--- config.mk ---
export PLATFORM = ihp-sg13g2
export DESIGN_NAME = iq_comp_ctrl
export DESIGN_NICKNAME = d
export VERILOG_FILES = /design/src/rtl/iq_comp_ctrl.sv
export SDC_FILE = /design/constraint.sdc
export NUM_CORES = 1
export LEC_CHECK = 0
export BUFFER_PORTS_ARGS = -buffer_cell sg13g2_buf_4
export CORE_ASPECT_RATIO = 0.8
export CORE_MARGIN = 17
export CORE_UTILIZATION = 47
export CTS_CLUSTER_SIZE = 4
export DETAILED_ROUTE_END_ITERATION = 6
export GPL_TIMING_DRIVEN = 0
export PLACE_DENSITY = 0.68
export SYNTH_ARGS = -nofsm -noshare
export SYNTH_HDL_FRONTEND = slang
export SYNTH_SLANG_ARGS = --single-unit
--- constraint.sdc ---
create_clock -name clk -period 4.3 [get_ports clk]
set_input_delay 0.645 -clock clk [delete_from_list [all_inputs] [get_ports clk]]
set_output_delay 0.645 -clock clk [all_outputs]
set_load 0.05 [all_outputs]
--- src/rtl/iq_comp_ctrl.sv ---
// Purpose : mode/training controller for the IQ compensation datapath (IDLE/TRAIN/LOCK/EXT).
// Latency : all outputs registered; a state change is visible one cycle after the deciding edge.
// Backpr. : none; start is a one-cycle pulse, abort/ext_mode are levels sampled every cycle.
//
// Ports:
//   clk, RESET (sync, active-high)
//   start, abort, ext_mode          - control requests
//   delta_thresh, train_timeout     - stability threshold on |dW| and TRAIN cycle limit (0 = none)
//   Wr, Wj                          - live signed coefficients from the datapath
//   op_mode, freeze_iqcomp, busy    - datapath mode / W freeze / training in progress
//   settled, timeout                - how the last training ended
//   Wr_hold, Wj_hold                - W captured on the TRAIN->LOCK edge
module iq_comp_ctrl #(
    parameter int W_WIDTH    = 13,
    parameter int SETTLE_LEN = 64,
    parameter int TMR_WIDTH  = 16
) (
    input  logic                        clk,
    input  logic                        RESET,
    input  logic                        start,
    input  logic                        abort,
    input  logic                        ext_mode,
    input  logic        [5:0]           delta_thresh,
    input  logic        [TMR_WIDTH-1:0] train_timeout,
    input  logic signed [W_WIDTH-1:0]   Wr,
    input  logic signed [W_WIDTH-1:0]   Wj,
    output logic        [1:0]           op_mode,
    output logic                        freeze_iqcomp,
    output logic                        busy,
    output logic                        settled,
    output logic                        timeout,
    output logic signed [W_WIDTH-1:0]   Wr_hold,
    output logic signed [W_WIDTH-1:0]   Wj_hold
);

    localparam int DW    = W_WIDTH + 1;
    localparam int CNT_W = $clog2(SETTLE_LEN + 1);

    typedef enum logic [1:0] {IDLE, TRAIN, LOCK, EXT} state_t;

    state_t                      state;
    logic                        first;      // first TRAIN cycle: load prev, no comparison
    logic        [CNT_W-1:0]     stable_cnt;
    logic        [TMR_WIDTH-1:0] timer;
    logic signed [W_WIDTH-1:0]   wr_prev;
    logic signed [W_WIDTH-1:0]   wj_prev;

    logic signed [DW-1:0]        dr;
    logic signed [DW-1:0]        dj;
    logic        [DW-1:0]        abs_dr;
    logic        [DW-1:0]        abs_dj;
    logic        [DW-1:0]        thresh_ext;
    logic                        stable;
    logic        [CNT_W-1:0]     cnt_next;
    logic        [TMR_WIDTH-1:0] timer_next;
    logic                        settle_hit;
    logic                        timer_hit;

    // {op_mode, freeze_iqcomp, busy} for the state being entered
    function automatic logic [3:0] outs(state_t s);
        case (s)
            TRAIN:   outs = {2'b01, 1'b0, 1'b1};
            LOCK:    outs = {2'b01, 1'b1, 1'b0};
            EXT:     outs = {2'b10, 1'b1, 1'b0};
            default: outs = {2'b00, 1'b1, 1'b0};
        endcase
    endfunction

    always_comb begin
        // one extra bit so the difference of two extreme values cannot overflow
        dr         = {Wr[W_WIDTH-1], Wr} - {wr_prev[W_WIDTH-1], wr_prev};
        dj         = {Wj[W_WIDTH-1], Wj} - {wj_prev[W_WIDTH-1], wj_prev};
        abs_dr     = dr[DW-1] ? $unsigned(-dr) : $unsigned(dr);
        abs_dj     = dj[DW-1] ? $unsigned(-dj) : $unsigned(dj);
        thresh_ext = DW'(delta_thresh);
        stable     = (abs_dr <= thresh_ext) && (abs_dj <= thresh_ext);
        cnt_next   = stable ? stable_cnt + CNT_W'(1) : '0;
        timer_next = (&timer) ? timer : timer + TMR_WIDTH'(1);
        settle_hit = !first && (cnt_next == CNT_W'(SETTLE_LEN));
        // timer_next counts this cycle, so a limit of N ends training after N TRAIN cycles
        timer_hit  = (train_timeout != '0) && (timer_next == train_timeout);
    end

    always_ff @(posedge clk) begin
        if (RESET) begin
            state                            <= IDLE;
            {op_mode, freeze_iqcomp, busy}   <= outs(IDLE);
            settled                          <= 1'b0;
            timeout                          <= 1'b0;
            Wr_hold                          <= '0;
            Wj_hold                          <= '0;
            first                            <= 1'b0;
            stable_cnt                       <= '0;
            timer                            <= '0;
            wr_prev                          <= '0;
            wj_prev                          <= '0;
        end else begin
            case (state)
                IDLE: begin
                    if (ext_mode) begin
                        state                          <= EXT;
                        {op_mode, freeze_iqcomp, busy} <= outs(EXT);
                        settled                        <= 1'b0;
                        timeout                        <= 1'b0;
                    end else if (start) begin
                        state                          <= TRAIN;
                        {op_mode, freeze_iqcomp, busy} <= outs(TRAIN);
                        settled                        <= 1'b0;
                        timeout                        <= 1'b0;
                        stable_cnt                     <= '0;
                        timer                          <= '0;
                        first                          <= 1'b1;
                    end
                end
                TRAIN: begin
                    if (abort) begin
                        state                          <= IDLE;
                        {op_mode, freeze_iqcomp, busy} <= outs(IDLE);
                        settled                        <= 1'b0;
                        timeout                        <= 1'b0;
                    end else begin
                        first      <= 1'b0;
                        timer      <= timer_next;
                        wr_prev    <= Wr;
                        wj_prev    <= Wj;
                        stable_cnt <= first ? '0 : cnt_next;
                        // settle wins a tie with the timer
                        if (settle_hit || timer_hit) begin
                            state                          <= LOCK;
                            {op_mode, freeze_iqcomp, busy} <= outs(LOCK);
                            settled                        <= settle_hit;
                            timeout                        <= !settle_hit;
                            Wr_hold                        <= Wr;
                            Wj_hold                        <= Wj;
                        end
                    end
                end
                LOCK: begin
                    if (abort) begin
                        state                          <= IDLE;
                        {op_mode, freeze_iqcomp, busy} <= outs(IDLE);
                        settled                        <= 1'b0;
                        timeout                        <= 1'b0;
                    end else if (ext_mode) begin
                        state                          <= EXT;
                        {op_mode, freeze_iqcomp, busy} <= outs(EXT);
                        settled                        <= 1'b0;
                        timeout                        <= 1'b0;
                    end else if (start) begin
                        state                          <= TRAIN;
                        {op_mode, freeze_iqcomp, busy} <= outs(TRAIN);
                        settled                        <= 1'b0;
                        timeout                        <= 1'b0;
                        stable_cnt                     <= '0;
                        timer                          <= '0;
                        first                          <= 1'b1;
                    end
                end
                EXT: begin
                    if (!ext_mode) begin
                        state                          <= IDLE;
                        {op_mode, freeze_iqcomp, busy} <= outs(IDLE);
                    end
                end
                default: begin
                    state                          <= IDLE;
                    {op_mode, freeze_iqcomp, busy} <= outs(IDLE);
                end
            endcase
        end
    end

endmodule
-- After elaboration in Yosys (flattened, before gate mapping)
Cells that the tools add are included.
- bits in registers: 84
- input port bits: 53
- output and inout port bits: 32
- logic and storage cells: 105
- $add $sub $neg: 6
- order comparisons: 2
- equal/unequal tests: 9
- multiplexer cells: 59
- bitwise gates (word level): 1
- reduce and logical (&&, ||, !) cells: 15
- operators with widths (cell ; number):
    $mux 16 ; 5
    $pmux 16 s3 ; 1
    $mux 7 ; 6
    $le 14x6->1 ; 2
    $mux 14 ; 2
    $neg 14->14 ; 2
    $sub 13x13->14 ; 2
    $mux 1 ; 26
    $mux 2 ; 11
    $pmux 7 s3 ; 1
    $add 16x1->16 const B ; 1
    $eq 16x16->1 ; 1
    $pmux 2 s4 ; 2
    $reduce_and 16->1 ; 1
    $reduce_bool 16->1 ; 1
    $pmux 1 s3 ; 3
    $pmux 1 s4 ; 2
    $add 7x1->7 const B ; 1
    $eq 7x7->1 const B ; 1
    $ne 2x2->1 const B ; 3
    $reduce_and 2->1 ; 3
    $reduce_and 3->1 ; 2
    $eq 2x2->1 const B ; 2
    $logic_and 1x1->1 ; 3
    7 further kinds ; 8

-- Logic depth before layout (Yosys ltp)
Gate-level depths: netlist of the first run.
- depth in word-level cells: 12
- gate-level depth with buffers: 22
- gate-level depth less buffers: 14

-- Worst setup path after synthesis of the first run
No wires, ideal clock.
- path kind: in2reg
- from: input Wr[0]
- to: register Wr_hold[6]
- library setup time: 131 ps
- arrival: 3005 ps
- required time: 4169 ps
- slack: 1164 ps
- stages on the path: 20
- path buffers: 6
- path through: buf_2 nor2b_2 a221oi_1 buf_2 o21ai_1 nand3_1 buf_1 a21oi_1 mux2_1 a221oi_1 a221oi_1 a221oi_1 and4_1 nand4_1 buf_4 a21oi_2 buf_8 buf_16 nand2b_1 a21oi_2
- cells in the longest elaborated chain, start to end: 10
- RTL lines (item ; RTL line ; source):
    start, declared ; 25 ; input logic signed [W_WIDTH-1:0] Wr,
    $sub 13x13->14 (*) ; 71 ; dr = {Wr[W_WIDTH-1], Wr} - {wr_prev[W_WIDTH-1], wr_prev};
    $neg 14->14 ; 73 ; abs_dr = dr[DW-1] ? $unsigned(-dr) : $unsigned(dr);
    $mux 14 (*) ; 73 ;
    $le 14x6->1 (*) ; 76 ; stable = (abs_dr <= thresh_ext) && (abs_dj <= thresh_ext);
    $logic_and 1x1->1 (*) ; 76 ;
    $mux 7 (*) ; 77 ; cnt_next = stable ? stable_cnt + CNT_W'(1) : '0;
    $eq 7x7->1 (*) ; 79 ; settle_hit = !first && (cnt_next == CNT_W'(SETTLE_LEN));
    $logic_and 1x1->1 (*) ; 79 ;
    $logic_or 1x1->1 (*) ; 128 ; if (settle_hit || timer_hit) begin
    $reduce_and 3->1 (no line) (*) ; -- ;
    end signal, assigned ; 133 ; Wr_hold <= Wr;
    end, declared ; 32 ; output logic signed [W_WIDTH-1:0] Wr_hold,
Mark *: on every way between the ends. The rest lies on a longest branch, timed or not.
A chain may end at the register's enable or synchronous reset.

-- Worst setup path in the final report of the first run
- from: input Wj[3]
- to: register Wr_hold[7]
- cells in the longest elaborated chain, start to end: 10
- RTL lines (item ; RTL line ; source):
    start, declared ; 26 ; input logic signed [W_WIDTH-1:0] Wj,
    $sub 13x13->14 (*) ; 72 ; dj = {Wj[W_WIDTH-1], Wj} - {wj_prev[W_WIDTH-1], wj_prev};
    $neg 14->14 ; 74 ; abs_dj = dj[DW-1] ? $unsigned(-dj) : $unsigned(dj);
    $mux 14 (*) ; 74 ;
    $le 14x6->1 (*) ; 76 ;
    $logic_and 1x1->1 (*) ; 76 ;
    $mux 7 (*) ; 77 ;
    $eq 7x7->1 (*) ; 79 ;
    $logic_and 1x1->1 (*) ; 79 ;
    $logic_or 1x1->1 (*) ; 128 ;
    $reduce_and 3->1 (no line) (*) ; -- ;
Marked as above.

==> flow_summary.json, run 1 <==
{
  "synth_area_leaders": "dfrbpq_1 (29%), nand2_1 (6.3%), a21oi_1 (5.4%)",
  "cts.sinks": 84,
  "grt_pass1_vias": 8226,
  "cp_slowest_cell": "a21oi_1",
  "rsz0062_at_grt": "false",
  "yosys.area_share.xor_xnor": 0.0444,
  "yosysSeqAreaShare": 0.286,
  "io_buffers": 63,
  "fp.dieH_um": 190,
  "area_growth_pct": 18.2,
  "drtIter0Drc": 542,
  "synth_comb_area_leader": "simple AND/OR/NAND/NOR gates",
  "wire_per_inst_um": 24.6,
  "startpoint_type": "input port",
  "drv_cap": 0,
  "synth_compound_area_frac": 0.220,
  "synth_top_area_frac": 0.286,
  "cts_inserted_buffers": 17,
  "via_per_inst": 6.11,
  "max_slew_margin": 0.839,
  "setup_viol": 0,
  "vias": 8164,
  "num_tap_cells": 0,
  "p_total_mw": 2.31,
  "start_util": 0.488,
  "num_rows": 40,
  "cp_max_fo": 8,
  "postCtsSetupRepairBufs": 0,
  "finalSetupTns_ps": 0,
  "slew_viol_final": 0,
  "final-instance-count-excl-fill": 1336,
  "utilization": 0.576,
  "floorplan.core_area_um2": 29500,
  "cts_tree": "built",
  "num_antenna_cells": 0,
  "p_leak_nw": 858,
  "die_area_um2": 43700,
  "track_usage": 0.101,
  "drc": 0,
  "critical-path-max-stage-delay_ps": 360,
  "drive_gt1_frac": 0.122,
  "first_pass_iters": 4,
  "insertion_delay_ps": 310,
  "cp_top_family": "compound AO/OA/AOI/OAI gates",
  "ys_warn_count": 1,
  "overflow": 0,
  "antenna_found_initial": 0,
  "cp.arrival_ps": 4030,
  "wirelength_metal2_um": 15900,
  "worst-path-buf-inv": 7,
  "required_ps": 4480,
  "cts_hold_buf": 0,
  "clockBufferDepth": 2,
  "peakVddDrop_mv": 4.51,
  "synth_top_area_cell": "dfrbpq_1",
  "drv_fanout": 1,
  "cts-root-buf": "buf_8",
  "grt_max_degree": 17,
  "syn_avg_cell_area_um2": 12.8,
  "post-route-period-util": 0.896,
  "fin_nets": 1379,
  "tightest_slew_ps": 404,
  "skew_ps": 16.4,
  "yosys_most_used_dff": "dfrbpq_1",
  "dr_wl_metal3_um": 16200,
  "fill_cells": 1716,
  "syn_area_um2": 14400,
  "drt_wl_total_um": 32800,
  "yosysUniqueCellTypes": 37,
  "outcome": "finished, violations left",
  "die_x_um": 230,
  "end_kind": "flop",
  "dp_cells": 1307,
  "hold_viol": 0,
  "violations": "fanout limit",
  "cellPowerDensity_nw_per_um2": 136,
  "yosys.area_share.simple": 0.338,
  "boundaryPins": 85,
  "clk_pin_slew_ps": 30,
  "dp_hpwl_um": 26800,
  "grt_first_pass_wirelength_um": 52100,
  "max_freq_mhz": 259,
  "synth_mux_area_frac": 0.0189,
  "top_layer_used": "Metal5",
  "globalplace.congestion": 0.499,
  "period_minus_slack_ps": 3850,
  "synthCells": 1122,
  "critical_path_class": "input port to flop",
  "htreeDepth": 4,
  "path_cells": "buf_1 -> inv_1 -> o21ai_1 -> a21o_1 -> buf_1 -> nand3_1 -> a221oi_1 -> a21oi_1 -> a221oi_1 -> or4_1 -> nor2_1 -> a221oi_1 -> nand4_1 -> buf_4 -> a21oi_2 -> buf_8 -> buf_16 -> buf_1 -> nand2b_1 -> a21oi_2",
  "wl_metal4_um": 667,
  "ant_nets": 0,
  "hp-class": "flop to flop",
  "cts_resized": 0,
  "synth.ff_latch_count": 84
}
path summary, 6_finish.rpt:
path         depth (start not counted)           from  slack (ps)            end
max                                 20          Wj[3]         450     Wr_hold[7]
min                                  1  stable_cnt[4]         300  stable_cnt[4]
max reg2reg                         23     wr_prev[0]         610     Wr_hold[7]
min reg2reg                          1  stable_cnt[4]         300  stable_cnt[4]
kinds of logic (layout without fill, tap and decap cells):
kind of cell / count (synthesis) / after routing
other cells: 1 / 84
mux: 15 / 15
simple gates: 539 / 539
compound gates: 293 / 293
flops: 84 / 84
xor+xnor: 44 / 44
buf+inv: 146 / 277
synth_stat cells, types with 7 or more instances:
cell	n
nor2b_1	46
a21o_1	28
nor2_1	81
a22oi_1	31
o21ai_1	83
nand2_1	124
nand2_2	27
xnor2_1	28
nor3_1	38
xor2_1	16
inv_1	40
a21oi_2	27
or4_1	10
nand4_1	19
nor4_1	11
and2_1	28
or2_1	16
a221oi_1	38
mux2_1	15
nand3b_1	12
and3_1	13
or3_1	7
dfrbpq_1	84
buf_1	82
a21oi_1	86
buf_2	11
nand3_1	29
nand2b_1	67
cell usage in the layout, fill, tap and decap left out, types with 2 or more instances in the layout:
cell / count
nand2_1: 124
buf_1: 121
a21oi_1: 86
dfrbpq_1: 84
tiehi: 84
o21ai_1: 83
nor2_1: 81
nand2b_1: 67
buf_4: 65
inv_1: 52
nor2b_1: 46
nor3_1: 38
a221oi_1: 38
a22oi_1: 31
nand3_1: 29
and2_1: 28
xnor2_1: 28
a21o_1: 28
nand2_2: 27
a21oi_2: 27
buf_16: 21
nand4_1: 19
xor2_1: 16
or2_1: 16
mux2_1: 15
and3_1: 13
nand3b_1: 12
buf_2: 11
nor4_1: 11
or4_1: 10
buf_8: 7
or3_1: 7
and4_1: 6
nor4_2: 2
cell type report:
class | instances | area, um2 | area share
plain buffers | 106 | 1090 | 0.0643
repair buffers | 102 | 1200 | 0.0705
tie cells | 84 | 610 | 0.0359
clock buffers | 17 | 749 | 0.0441
inverters | 40 | 218 | 0.0128
multi-input cells | 891 | 8940 | 0.526
clock inverters | 12 | 65.3 | 0.00385
flip-flops and latches | 84 | 4120 | 0.242
sequential cells by signal (all words and copies together), names as in the netlist, 2 cells and up:
register    cells
Wj_hold        13
op_mode         2
timer          16
state           2
wj_prev        13
stable_cnt      7
Wr_hold        13
wr_prev        13
report_power, final:
part	switching (mW)	internal, mW
clock network	0.272	0.565
registers	0.00661	1.08
logic	0.236	0.153
total	0.514	1.80
layer usage:
layer   GRT usage  vias up
Metal4          0        2
Metal5          0        -
Metal2      0.223     3740
Metal3      0.184      150
Metal1          -     4272
per-stage QoR:
stage | setup WS [ps] | hold slack, ps | area [um2]
floorplan | 1160 | 270 | 15000
global placement | 514 | 281 | 15900
detailed placement | 160 | 287 | 16200
CTS | 475 | 296 | 17000
global route | 64.6 | 307 | 17000
finish | 446 | 296 | 17000
Power figures use the tool's default switching activity.
==> run 2: changes to the inputs <==
Settings changed: PLACE_DENSITY 0.68 to 0.7.
Clock period 4.3 ns to 3.2 ns, I/O delays scaled along.
==> run 2 against run 1 <==
The flow still finishes with violations (fanout limit). Setup slack worse by 310 ps. Sequential power is 34% higher. Global-route usage about the same. Count of clock-buffer cells in the layout is the same. Largest power group unchanged.
==> flow_summary.json, run 2 (synthesis results as in run 1) <==
{
  "wl_metal4_um": 1190,
  "hold_path_depth": 2,
  "grt_max_degree": 17,
  "overflow": 0,
  "peakVddDrop_mv": 7.99,
  "required_ps": 3370,
  "end_kind": "flop",
  "io_buffers": 63,
  "utilization": 0.597,
  "drv_fanout": 1,
  "drive_gt1_frac": 0.147,
  "die_area_um2": 43700,
  "p_leak_nw": 839,
  "r2r_slack_ps": 160,
  "cp_max_fo": 8,
  "die_x_um": 230,
  "crit_cells": 23,
  "track_usage": 0.101,
  "floorplan.core_area_um2": 29500,
  "slew_viol_final": 0,
  "largest_reg_flops": 16,
  "cp.arrival_ps": 3240,
  "wirelength_metal2_um": 16500,
  "tightest_slew_ps": 368,
  "period_minus_slack_ps": 3070,
  "r2r-start": "wr_prev[1]",
  "cts_tree": "built",
  "dp_hpwl_um": 27000,
  "antenna_found_initial": 0,
  "fp.dieH_um": 190,
  "hold_viol": 0,
  "r2r_end": "Wj_hold[4]",
  "clk_pin_slew_ps": 30,
  "fin_nets": 1421,
  "clockBufferDepth": 2,
  "ant_nets": 0,
  "cp_top_family": "buffers and inverters",
  "insertion_delay_ps": 300,
  "crit_path_frequent_cell": "buf_4",
  "globalplace.congestion": 0.495,
  "wire_per_inst_um": 24.5,
  "via_per_inst": 6.09,
  "hp-class": "flop to flop",
  "min_from": "busy",
  "vias": 8396,
  "num_rows": 40,
  "worstSetupStartpoint": "Wr[5]",
  "worstHoldEndpoint": "busy",
  "num_tap_cells": 0,
  "grt_pass1_vias": 8155,
  "fill_cells": 1664,
  "startpoint_type": "input port",
  "cts-root-buf": "buf_8",
  "p_total_mw": 3.14,
  "final_cell_mix": "buf_1 (141), nand2_1 (123), tiehi (84), o21ai_1 (83)",
  "critical_path_class": "input port to flop",
  "cts.sinks": 84,
  "setup_viol": 0,
  "path_cells": "buf_1 -> xnor2_1 -> and3_1 -> o21ai_1 -> nand3_1 -> buf_2 -> buf_4 -> a21o_1 -> buf_2 -> buf_4 -> nor2_1 -> a22oi_1 -> a22oi_1 -> nor4_2 -> and4_1 -> nand4_1 -> buf_4 -> a21oi_2 -> buf_8 -> buf_16 -> buf_8 -> nand2_2 -> a21oi_2",
  "drv_cap": 0,
  "post-route-period-util": 0.958,
  "max_freq_mhz": 326,
  "drt_wl_total_um": 33800,
  "num_antenna_cells": 0,
  "skew_ps": 11.8,
  "start_util": 0.488,
  "drc": 0,
  "drtIter0Drc": 573,
  "boundaryPins": 85,
  "htreeDepth": 4,
  "grt_first_pass_wirelength_um": 52300,
  "cp_slowest_cell": "xnor2_1",
  "reg2regPathDepth": 23,
  "violations": "fanout limit",
  "cts_inserted_buffers": 17,
  "area_growth_pct": 22.3,
  "cellPowerDensity_nw_per_um2": 179,
  "max_slew_margin": 0.853,
  "dr_wl_metal3_um": 16100,
  "outcome": "finished, violations left",
  "regMostFlops": "timer",
  "critical-path-max-stage-delay_ps": 260,
  "worst-path-buf-inv": 9,
  "first_pass_iters": 5,
  "top_layer_used": "Metal5",
  "final_common_cell": "buf_1"
}
## run 2: cell types whose count changed in the layout (fill, tap and decap cells not counted), moves of 4 or more
cell     change
nor2b_1      -4
buf_1       +20
a21oi_1      -4
buf_4        +4
a21oi_2      +4
buf_8        +6
nor2b_2      +4
buf_2       +10
## run 2: timing repair
action | 4_1_cts | 5_1_grt
setup buffers | 15 | 33
gates resized for setup | 16 | 42
pin swaps | 12 | 39
hold buffers | 0 | 0
endpoints found under the setup margin | 33 | 28
## run 2: tightest hold or removal path, delay by kind of cell (launching register included)
kind,cells,cell delay [ps]
compound gates,1,50
buf+inv,1,30
flops,1,170
## run 2: final cells by class
type	count	area, um2	area share
multi-input cells	891	9000	0.512
flip-flops and latches	84	4120	0.234
repair buffers	150	1750	0.0994
plain buffers	100	1070	0.0608
clock buffers	17	749	0.0426
tie cells	84	610	0.0347
inverters	40	220	0.0125
clock inverters	12	65.3	0.00372
## run 2: power by group
part           internal (mW)  switching [mW]  total [mW]
clock                  0.759           0.365        1.12
sequential              1.45         0.00902        1.46
combinational          0.226           0.329       0.555
## run 2: how the worst max path moves through the flow
stage,slack [ps],endpoint
floorplan,230,Wr_hold[6]
global placement,-390,Wr_hold[0]
detailed placement,-780,Wr_hold[7]
CTS,2,Wr_hold[7]
global route,-50,Wr_hold[12]
finish,130,Wj_hold[4]
## run 2: stage by stage
stage	cell area [um2]	instances	hold slack [ps]	setup TNS, ps	worst slack, ps
floorplan	15000	1205	270	0	229
global placement	15900	1268	288	-12420	-388
detailed placement	16200	1307	289	-21940	-777
CTS	17200	1351	297	0	2.39
global route	17600	1378	315	-577	-45.2
finish	17600	1378	293	0	134
## run 2: metal layers
layer / vias up / track usage
Metal5: - / 0
Metal4: 2 / 0.000991
Metal3: 236 / 0.177
Metal2: 3791 / 0.232
Metal1: 4367 / -
